===== src/rtl/seq_arith_pkg.sv =====
// Shared types and helpers for the sequential arithmetic units.
// State encoding is fixed so waveforms read the same across units.
package seq_arith_pkg;

    typedef enum logic [1:0] {
        IDLE = 2'd0,
        LOAD = 2'd1,
        CALC = 2'd2,
        DONE = 2'd3
    } state_t;

    // Conditional two's-complement negate; callers truncate to their own width,
    // so the most negative operand comes back as its unsigned magnitude.
    function automatic logic [63:0] twos_mag(input logic [63:0] v, input logic is_neg);
        return is_neg ? (~v + 64'd1) : v;
    endfunction

endpackage


===== src/rtl/seq_multiplier_signed_if.sv =====
// Operand/result bundle of the sequential multiplier.
// master drives operands and start; slave returns busy, ready and Product.
interface seq_multiplier_signed_if #(
    parameter int WORD_LENGTH = 8
);
    logic                       start;
    logic                       signed_mode;
    logic [WORD_LENGTH-1:0]     Multiplier;
    logic [WORD_LENGTH-1:0]     Multiplicand;
    logic                       busy;
    logic                       ready;
    logic [2*WORD_LENGTH-1:0]   Product;

    modport master (
        output start, signed_mode, Multiplier, Multiplicand,
        input  busy, ready, Product
    );

    modport slave (
        input  start, signed_mode, Multiplier, Multiplicand,
        output busy, ready, Product
    );
endinterface


===== src/rtl/seq_mult_datapath.sv =====
// Shift-add datapath: operand capture, magnitude conversion, accumulate, sign fix-up.
// One add per calc cycle; Product is written on the last calc edge, so it is valid while ready is high.
// No backpressure of its own; sequenced entirely by the controlling FSM.
module seq_mult_datapath
    import seq_arith_pkg::*;
#(
    parameter int WORD_LENGTH = 8
) (
    input  logic                       clk,
    input  logic                       reset,
    input  logic                       capture,
    input  logic                       load,
    input  logic                       calc,
    input  logic                       finish,
    input  logic                       signed_mode,
    input  logic [WORD_LENGTH-1:0]     multiplier,
    input  logic [WORD_LENGTH-1:0]     multiplicand,
    output logic                       mplier_done,
    output logic [2*WORD_LENGTH-1:0]   product
);
    localparam int W = WORD_LENGTH;

    logic [W-1:0]   op_a;
    logic [W-1:0]   op_b;
    logic           sm_q;
    logic           neg_flag;
    logic [W-1:0]   mplier_sr;
    logic [2*W-1:0] mcand_sr;
    logic [2*W-1:0] acc;
    logic [2*W-1:0] acc_sum;
    logic [W-1:0]   mag_a;
    logic [W-1:0]   mag_b;

    always_comb begin
        mag_a       = W'(twos_mag(64'(op_a), sm_q & op_a[W-1]));
        mag_b       = W'(twos_mag(64'(op_b), sm_q & op_b[W-1]));
        acc_sum     = mplier_sr[0] ? (acc + mcand_sr) : acc;
        // Multiplier exhausted once the bits left after this cycle's shift are all zero.
        mplier_done = (mplier_sr[W-1:1] == '0);
    end

    always_ff @(posedge clk or posedge reset) begin
        if (reset) begin
            op_a      <= '0;
            op_b      <= '0;
            sm_q      <= 1'b0;
            neg_flag  <= 1'b0;
            mplier_sr <= '0;
            mcand_sr  <= '0;
            acc       <= '0;
            product   <= '0;
        end else begin
            if (capture) begin
                op_a <= multiplier;
                op_b <= multiplicand;
                sm_q <= signed_mode;
            end
            if (load) begin
                mplier_sr <= mag_a;
                mcand_sr  <= {{W{1'b0}}, mag_b};
                acc       <= '0;
                neg_flag  <= sm_q & (op_a[W-1] ^ op_b[W-1]);
            end
            if (calc) begin
                acc       <= acc_sum;
                mcand_sr  <= {mcand_sr[2*W-2:0], 1'b0};
                mplier_sr <= {1'b0, mplier_sr[W-1:1]};
                if (finish) begin
                    product <= neg_flag ? -acc_sum : acc_sum;
                end
            end
        end
    end

endmodule


===== src/rtl/seq_multiplier_signed.sv =====
// Sequential signed/unsigned shift-add multiplier (sign-magnitude), FSM controller + datapath.
// Latency WORD_LENGTH+2 cycles start-to-ready; SEQ_MULT_EARLY_TERM_EN ends CALC once the multiplier is exhausted (min 3).
// start is only sampled in IDLE; requests while busy are dropped, not queued.
module seq_multiplier_signed
    import seq_arith_pkg::*;
#(
    parameter int WORD_LENGTH = 8,
    parameter int CNT_BITS    = $clog2(WORD_LENGTH + 1)
) (
    input  logic                   clk,
    input  logic                   reset,
    seq_multiplier_signed_if.slave bus
);
`ifdef SEQ_MULT_EARLY_TERM_EN
    localparam bit EARLY_TERM = 1'b1;
`else
    localparam bit EARLY_TERM = 1'b0;
`endif

    state_t                state;
    logic [CNT_BITS-1:0]   cnt;
    logic                  mplier_done;
    logic                  last_calc;
    logic                  capture;

    assign capture   = (state == IDLE) && bus.start;
    assign last_calc = (state == CALC) &&
                       ((cnt == CNT_BITS'(WORD_LENGTH - 1)) || (EARLY_TERM && mplier_done));

    always_ff @(posedge clk or posedge reset) begin
        if (reset) begin
            state <= IDLE;
            cnt   <= '0;
        end else begin
            case (state)
                IDLE: if (bus.start) state <= LOAD;
                LOAD: begin
                    cnt   <= '0;
                    state <= CALC;
                end
                CALC: begin
                    cnt <= cnt + CNT_BITS'(1);
                    if (last_calc) state <= DONE;
                end
                DONE:    state <= IDLE;
                default: state <= IDLE;
            endcase
        end
    end

    assign bus.busy  = (state != IDLE);
    assign bus.ready = (state == DONE);

    seq_mult_datapath #(
        .WORD_LENGTH (WORD_LENGTH)
    ) u_dp (
        .clk          (clk),
        .reset        (reset),
        .capture      (capture),
        .load         (state == LOAD),
        .calc         (state == CALC),
        .finish       (last_calc),
        .signed_mode  (bus.signed_mode),
        .multiplier   (bus.Multiplier),
        .multiplicand (bus.Multiplicand),
        .mplier_done  (mplier_done),
        .product      (bus.Product)
    );

endmodule


===== src/flat_wrapper.sv =====
// flat-port wrapper written by rule: the top's interface ports become plain ports
module seq_multiplier_signed_flat import seq_arith_pkg::*;
#(
    parameter int WORD_LENGTH = 8,
    parameter int CNT_BITS    = $clog2(WORD_LENGTH + 1)
)
  (clk, reset, bus_start, bus_signed_mode, bus_Multiplier, bus_Multiplicand, bus_busy, bus_ready, bus_Product);
  seq_multiplier_signed_if #(.WORD_LENGTH(WORD_LENGTH)) bus_i ();
  input  logic clk;
  input  logic reset;
  input wire logic [$bits(bus_i.start)-1:0] bus_start;
  input wire logic [$bits(bus_i.signed_mode)-1:0] bus_signed_mode;
  input wire logic [$bits(bus_i.Multiplier)-1:0] bus_Multiplier;
  input wire logic [$bits(bus_i.Multiplicand)-1:0] bus_Multiplicand;
  output wire logic [$bits(bus_i.busy)-1:0] bus_busy;
  output wire logic [$bits(bus_i.ready)-1:0] bus_ready;
  output wire logic [$bits(bus_i.Product)-1:0] bus_Product;
  assign bus_i.start = bus_start;
  assign bus_i.signed_mode = bus_signed_mode;
  assign bus_i.Multiplier = bus_Multiplier;
  assign bus_i.Multiplicand = bus_Multiplicand;
  assign bus_busy = bus_i.busy;
  assign bus_ready = bus_i.ready;
  assign bus_Product = bus_i.Product;
  seq_multiplier_signed #(.WORD_LENGTH(WORD_LENGTH), .CNT_BITS(CNT_BITS)) u_core (.clk(clk), .reset(reset), .bus(bus_i));
endmodule

===== config.mk =====
export PLATFORM = asap7
export DESIGN_NAME = seq_multiplier_signed_flat
export DESIGN_NICKNAME = d
export VERILOG_FILES = /design/src/rtl/seq_arith_pkg.sv /design/src/rtl/seq_multiplier_signed_if.sv /design/src/rtl/seq_mult_datapath.sv /design/src/rtl/seq_multiplier_signed.sv /design/src/flat_wrapper.sv
export SDC_FILE = /design/constraint.sdc
export NUM_CORES = 1
export LEC_CHECK = 0
export BUFFER_PORTS_ARGS = -buffer_cell BUFx2_ASAP7_75t_R
export CORE_MARGIN = 1
export CORE_UTILIZATION = 55
export CORNER = TC
export CTS_CLUSTER_DIAMETER = 30
export CTS_CLUSTER_SIZE = 10
export DETAILED_ROUTE_END_ITERATION = 6
export GPL_TIMING_DRIVEN = 1
export HOLD_SLACK_MARGIN = 8.0
export PLACE_DENSITY = 0.72
export RECOVER_POWER = 25
export SLEW_MARGIN = 40
export SYNTH_ARGS = -nofsm -noshare
export SYNTH_HDL_FRONTEND = slang
export SYNTH_SLANG_ARGS = --single-unit

===== constraint.sdc =====
# times in ps, capacitances in fF
create_clock -name clk -period 640 [get_ports clk]
set_input_delay 96 -clock clk [delete_from_list [all_inputs] [get_ports clk]]
set_output_delay 96 -clock clk [all_outputs]
set_load 2 [all_outputs]

==> results of run 1 <==
-- stage by stage --
| stage | instance area (um^2) | worst slack [ps] |
|---|---|---|
| floorplan | 94.7 | 161 |
| global placement | 96.4 | 111 |
| detailed placement | 96.4 | 101 |
| CTS | 98.1 | 98.9 |
| global route | 98.6 | 84.9 |
| finish | 98.6 | 99.4 |
-- kinds of logic (layout without fill, tap and decap cells) --
group | after synthesis | after routing
AND/OR/NAND/NOR | 231 | 231
flip-flops | 80 | 80
buffers and inverters | 114 | 126
adder cells (fa/ha/maj) | 5 | 5
AO/OA/AOI/OAI | 197 | 197
XOR/XNOR | 43 | 43
other | 1 | 80
-- cell type report --
| type | instances | area [um^2] |
|---|---|---|
| clock buffers | 12 | 1.40 |
| clock inverters | 3 | 0.292 |
| fillers | 861 | 63.8 |
| inverters | 61 | 2.67 |
| multi-input cells | 476 | 53.6 |
| flip-flops and latches | 80 | 30.3 |
| well taps | 94 | 2.74 |
| tie cells | 80 | 3.50 |
| repair buffers | 50 | 4.01 |
-- state kept, by name, summed over array words and instances (netlist names) --
signal                 cells
u_core.u_dp.op_a           8
u_core.u_dp.mcand_sr      16
u_core.u_dp.acc           16
u_core.state               2
u_core.u_dp.op_b           8
u_core.u_dp.mplier_sr      8
u_core.u_dp.sm_q           1
u_core.u_dp.product       16
u_core.u_dp.neg_flag       1
u_core.cnt                 4
-- metal layers --
layer | vias to the layer above | wire length, um
M1 | 2464 | -
M7 | - | 11
M2 | 3660 | 613
M4 | 61 | 133
M3 | 335 | 939
M5 | 4 | 57
M6 | 4 | 1
-- layout by cell type (no fill, tap or decap), types with 28 or more instances in the layout --
master and count:
BUFx2 38, DFFASRHQNx1 80, NAND2x1 59, AO21x1 41
OA21x2 39, AND3x1 29, OR3x1 28, TIEHIx1 80
NOR2x1 30, INVx1 61
-- worst min-delay path by stage --
stage | start | end | cells after the start
after floorplan | u_core.u_dp.product[14] | u_core.u_dp.product[14] | 1
after global placement | u_core.u_dp.product[14] | u_core.u_dp.product[14] | 1
after detailed placement | u_core.u_dp.product[14] | u_core.u_dp.product[14] | 1
after CTS | bus_Multiplier[3] | u_core.u_dp.op_a[3] | 2
after global routing | bus_Multiplier[4] | u_core.u_dp.op_a[4] | 2
final | bus_Multiplier[3] | u_core.u_dp.op_a[3] | 2
-- report_power, final --
group          switching, uW  internal, uW
clock                   53.7          42.6
combinational            353           345
sequential               115           239
total                    522           627
==> impl_results.md, run 1 <==
* Area grow syn2layout at 8.07%
* Synthesized-area fraction occupied by and/or/nand/nor cells at 23.4%
* Maximum clock frequency at 1.85 GHz
* Asr flop ratio synth at 100%
* DR vias at 6528
* Tot GR Track Use at 9.73%
* Final min period at 541 ps
* Gr busiest metal: M3
* Worst Hold Class: input pin to flop
* Rel. slew slack at -38.2%
* DR iter-0 viols at 208
* P_leak at 0.0663 uW
* Placed Cells at 837
* Largest family of logic cells by synthesized area: compound AO/OA/AOI/OAI gates
* Top FF cell, synth: DFFASRHQNx1
* Clock Latency Late Sink at 65 ps
* Reg-to-reg setup timing slack at 99 ps
* Initial Util at 56.2%
* Slew @ Worst Pin at 442 ps
* M3 usage at 21.1%
* Compound-Gate Fraction of Synth Area at 27.0%
* # H-tree levels at 3
* Drc violations at 0
* Sum Neg Setup Slack at 0 ps
* Maximum vdd ir drop at 3090 uV
* Number of global-route vias before repair at 6118
* Yosys Warn Count at 1
* Post-Layout Cell Count at 856
* Synth area leaders: DFFASRHQNx1 (33%), NAND2x1 (5.7%), XOR2x2 (4.7%)
* CP Data Arrival Time at 590 ps
* Buf+Inv Stages, Crit Path at 0
* Max-cap violations at 0
* Boundary Pins at 38
* Adder-Cell Fraction of Synth Area at 0.799%
* Area share of the largest cell type after synthesis at 33.3%
* FF+latch count, synth at 80
* Final GP Congestion at 0.615
* Critical Path Source: u_core.u_dp.mcand_sr[0]
* Drt wl/cell at 2.05 um
* Via density per instance at 7.63
* First-pass GRT wire length at 2.85 mm
* RR Endpoint: u_core.u_dp.product[9]
* Final Hold Vio Count at 0
* HPWL after detailed placement at 1.28 mm
* Crit path launch type: flop
* Average size of a mapped cell at 0.136 um^2
* CTS tree: built
* M2 global-route usage at 20.5%
* Final count of negative-setup-slack endpoints at 0
* Power Dens Cells at 11700 nW/um^2
* Final #Nets at 779
* Most common cell in the synthesized netlist: DFFASRHQNx1
* Clock root cell: BUFx4
* Critical path class: flop to flop
* Fin crit share at 84.5%
* Worst path required time at 689 ps
* Status: finished, violations left
* Seq/Total Area, Yosys at 33.3%
* RSZ-0062 raised after global routing: no
* Post-synth top area cell: DFFASRHQNx1
* Port Buf Inserts at 37
* DIE AREA at 221 um^2
* Crit-path max cell delay at 125 ps
* Setup crit end kind: flop
* Xor/xnor share of the synthesized area at 7.61%
* Crit path depth at 10
* Slew Viols, Final at 51
* Row count at 47
* Post-Syn Area at 91.2 um^2
* R2R cell count at 10
* Pin count of the biggest net entering global routing at 51
* PostCTS Resize Cnt at 0
* Cell family with most CP delay: compound AO/OA/AOI/OAI gates
* Width of the die at 14.9 um
* Post-CTS Hold Buffers at 0
* Skew final at 5.05 ps
* Critical Path Sink: u_core.u_dp.product[9]
* Routed Antenna Nets at 0
* Post-CTS setup buffers at 0
* Cell variety after synth at 44
* Final Util at 60.7%
* TritonRoute pass-1 iters at 4
* Clock tree buffer depth at 2
* Start of the worst register-to-register path: u_core.u_dp.mcand_sr[0]
* Antenna diodes at 0
* Syn Inst Count at 671
* Crit-path cells: NOR2x1 -> FAx1 -> AO31x2 -> AO32x1 -> AND2x2 -> AND5x1 -> OA211x2 -> OR2x2 -> XOR2x2 -> OA21x2
* Crit-path slowest cell: FAx1
* Failing checks: slew limit
* Most frequent cells after synthesis: DFFASRHQNx1 (80), INVx1 (61), NAND2x1 (59)
* CTS sink cnt at 80
* Routing usage on M4 at 2.04%
* Core area at 162 um^2
* Routed WL at 1.76 mm
* Clock Pin Slew Worst Setup and Hold Paths at 27 ps
* Chip height at 14.9 um
* Worst Path Max Fanout at 9
* Num CTS Buffers at 9
* Overall Power at 1150 uW
* Hold WS at 48.9 ps
* Grt total ovfl at 0
* Share of layout cells above drive strength 1 at 29.7%
Note: power is estimated with default switching activity, not from simulation.
==> run 2: changes to the inputs <==
--- a/config.mk
+++ b/config.mk
@@ -5,6 +5,7 @@
 export SDC_FILE = /design/constraint.sdc
 export NUM_CORES = 1
 export LEC_CHECK = 0
+export ABC_AREA = 1
 export BUFFER_PORTS_ARGS = -buffer_cell BUFx2_ASAP7_75t_R
 export CORE_MARGIN = 1
 export CORE_UTILIZATION = 55
@@ -14,7 +15,7 @@
 export DETAILED_ROUTE_END_ITERATION = 6
 export GPL_TIMING_DRIVEN = 1
 export HOLD_SLACK_MARGIN = 8.0
-export PLACE_DENSITY = 0.72
+export PLACE_DENSITY = 0.75
 export RECOVER_POWER = 25
 export SLEW_MARGIN = 40
 export SYNTH_ARGS = -nofsm -noshare
==> constraint.sdc (replaced) <==
# times in ps, capacitances in fF
create_clock -name clk -period 460 [get_ports clk]
set_input_delay 69 -clock clk [delete_from_list [all_inputs] [get_ports clk]]
set_output_delay 69 -clock clk [all_outputs]
set_load 2 [all_outputs]
==> run 2 against run 1 <==
Against the previous run: the flow now finishes without violations; combinational power is 20% higher; clock power is 43% higher; first-iteration DRC count is 65% lower; sequential share of layout area is 1.8 points higher; die area is 7.4% lower; core utilization is 1.9 points higher; via count is 19% lower; total power is 20% higher; worst hold slack worse by 30 ps; synthesized cell count is 7.5% lower; clock-buffer cell count stayed put; fmax is 26% higher; largest power group unchanged.
==> impl_results.md, run 2 <==
* Routed Antenna Nets at 0
* Synth area leaders: DFFASRHQNx1 (36%), NOR2x1 (9.1%), INVx1 (5.5%)
* Area grow syn2layout at 11.8%
* RSZ-0062 raised after global routing: no
* Post-synth top area cell: DFFASRHQNx1
* Top FF cell, synth: DFFASRHQNx1
* Slew @ Worst Pin at 156 ps
* HPWL after detailed placement at 1.09 mm
* Worst path required time at 507 ps
* FF+latch count, synth at 80
* CTS tree: built
* Max-cap violations at 0
* # H-tree levels at 3
* Syn Inst Count at 621
* Top Registers: u_core.u_dp.acc x16, u_core.u_dp.mcand_sr x16, u_core.u_dp.product x16
* Share of layout cells above drive strength 1 at 20.8%
* Asr flop ratio synth at 100%
* Worst Path Max Fanout at 5
* Maximum vdd ir drop at 3570 uV
* Number of global-route vias before repair at 5125
* Clock Latency Late Sink at 66 ps
* Compound-Gate Fraction of Synth Area at 23.7%
* Skew final at 4.45 ps
* Chip height at 14.3 um
* Worst Hold Class: input pin to flop
* Final min period at 430 ps
* Adder-Cell Fraction of Synth Area at 0.717%
* Final count of negative-setup-slack endpoints at 0
* CP Data Arrival Time at 477 ps
* Row count at 45
* Grt total ovfl at 0
* Drc violations at 0
* Num CTS Buffers at 9
* Antenna diodes at 0
* Width of the die at 14.3 um
* Clock tree buffer depth at 2
* Most frequent cells after synthesis: INVx1 (105), NOR2x1 (87), DFFASRHQNx1 (80)
* Seq/Total Area, Yosys at 36.4%
* Clock Pin Slew Worst Setup and Hold Paths at 27 ps
* Yosys Warn Count at 1
* Critical path class: flop to flop
* Placed Area at 91.7 um^2
* Final GP Congestion at 0.543
* Fin crit share at 93.5%
* DR iter-0 viols at 72
* Average size of a mapped cell at 0.134 um^2
* Drt wl/cell at 1.63 um
* Via density per instance at 6.33
* Most common cell after layout, fill and taps aside: INVx1
* P_leak at 0.0624 uW
* Post-Syn Area at 83.4 um^2
* Power Dens Cells at 14800 nW/um^2
* Hold WS at 19.0 ps
* Cell variety after synth at 39
* DIE AREA at 205 um^2
* Xor/xnor share of the synthesized area at 8.76%
* First-pass GRT wire length at 2.34 mm
* Largest family of logic cells by synthesized area: compound AO/OA/AOI/OAI gates
* Maximum clock frequency at 2.33 GHz
* CTS sink cnt at 80
* Final #Nets at 760
* Setup crit end kind: flop
* Most common cell in the synthesized netlist: INVx1
* Synthesized-area fraction occupied by and/or/nand/nor cells at 21.8%
* Pin count of the biggest net entering global routing at 36
* Status: finished clean
* Slew Viols, Final at 0
* Sum Neg Setup Slack at 0 ps
* Core area at 149 um^2
* Area share of the largest cell type after synthesis at 36.4%
* Crit path launch type: flop
* Initial Util at 56.0%
* Boundary Pins at 38
* Routed WL at 1.36 mm
* Final Util at 62.6%
* Port Buf Inserts at 37
* DR vias at 5281
* Most frequent cells in the layout: INVx1 (104), NOR2x1 (87), DFFASRHQNx1 (80), TIEHIx1 (80), NAND2x1 (43)
* Clock root cell: BUFx4
* Final instance area at 93.2 um^2
* Final Hold Vio Count at 0
* TritonRoute pass-1 iters at 2
* PostCTS Resize Cnt at 0
* Tot GR Track Use at 8.58%
* Rel. slew slack at 51.1%
run 2: cell count changes after synthesis, moves of 12 or more:
cell,change
AND2x2,-13
OR2x2,-17
OA211x2,-16
AOI21x1,+27
OR3x1,-26
NAND2x1,-16
OR4x1,-12
INVx1,+44
NOR2x1,+57
OAI21x1,+25
BUFx2,-17
OA21x2,-33
run 2: per-stage QoR:
stage	std cells	setup WS [ps]	power (uW)
final	834	29.9	1380
after global routing	834	9.80	1440
after CTS	833	29.2	1390
after detailed placement	817	31.8	1250
after global placement	813	41.3	1230
after floorplan	700	3.25	1170
run 2: per-layer routing:
layer | vias to the layer above | GRT usage [%] | wire (um)
M4 | 17 | 2.29 | 93
M7 | - | 0 | 0
M6 | 0 | 0 | 0
M3 | 176 | 17.9 | 701
M5 | 0 | 2.19 | 20
M1 | 2143 | - | -
M2 | 2945 | 19.4 | 545
run 2: repair_timing:
item,in CTS,in global routing
setup buffers,0,0
hold endpoints to repair,0,1
hold buffers,0,1
run 2: area by class of cell:
| cell class | count | area (um^2) |
|---|---|---|
| tie | 80 | 3.50 |
| clock inverter | 4 | 0.423 |
| inverter | 107 | 4.72 |
| fill | 841 | 55.7 |
| timing repair buffer | 56 | 4.39 |
| tap | 90 | 2.62 |
| clock buffer | 12 | 1.40 |
| sequential | 80 | 30.3 |
| multi-input combinational | 405 | 45.9 |
run 2: cell families after synthesis:
kind of cell	Yosys count
AO/OA/AOI/OAI	168
XOR/XNOR	45
adder cells (fa/ha/maj)	4
buffers and inverters	135
flip-flops	80
other	1
AND/OR/NAND/NOR	188
run 2: worst max-delay path, cell delays in order, from the launching register on:
cell and delay (ps):
DFFASRHQNx1 64, INVx1 26, FAx1 34, BUFx3 33
OAI21x1 20, NAND2x1 24, OAI21x1 21, XOR2x1 25
AOI21x1 21, NAND2x2 29, OAI21x1 25, NAND2x2 33
NOR2x2 16, OR2x2 26, AOI21x1 11
run 2: final timing paths:
check	startpoint	depth (start not counted)	slack (ps)	endpoint
min in group asynchronous	reset	3	42	u_core.cnt[0]
max reg2reg	u_core.u_dp.acc[1]	14	30	u_core.u_dp.product[13]
min	bus_Multiplier[1]	2	19	u_core.u_dp.op_a[1]
max	u_core.u_dp.acc[1]	14	30	u_core.u_dp.product[13]
max in group asynchronous	reset	4	285	u_core.u_dp.acc[6]
min reg2reg	u_core.cnt[3]	1	57	u_core.cnt[3]
run 2: power breakdown:
group,switching (uW),internal [uW],total [uW]
logic,472,365,837
registers,110,294,404
clock network,76.6,61.0,138
total,658,720,1380
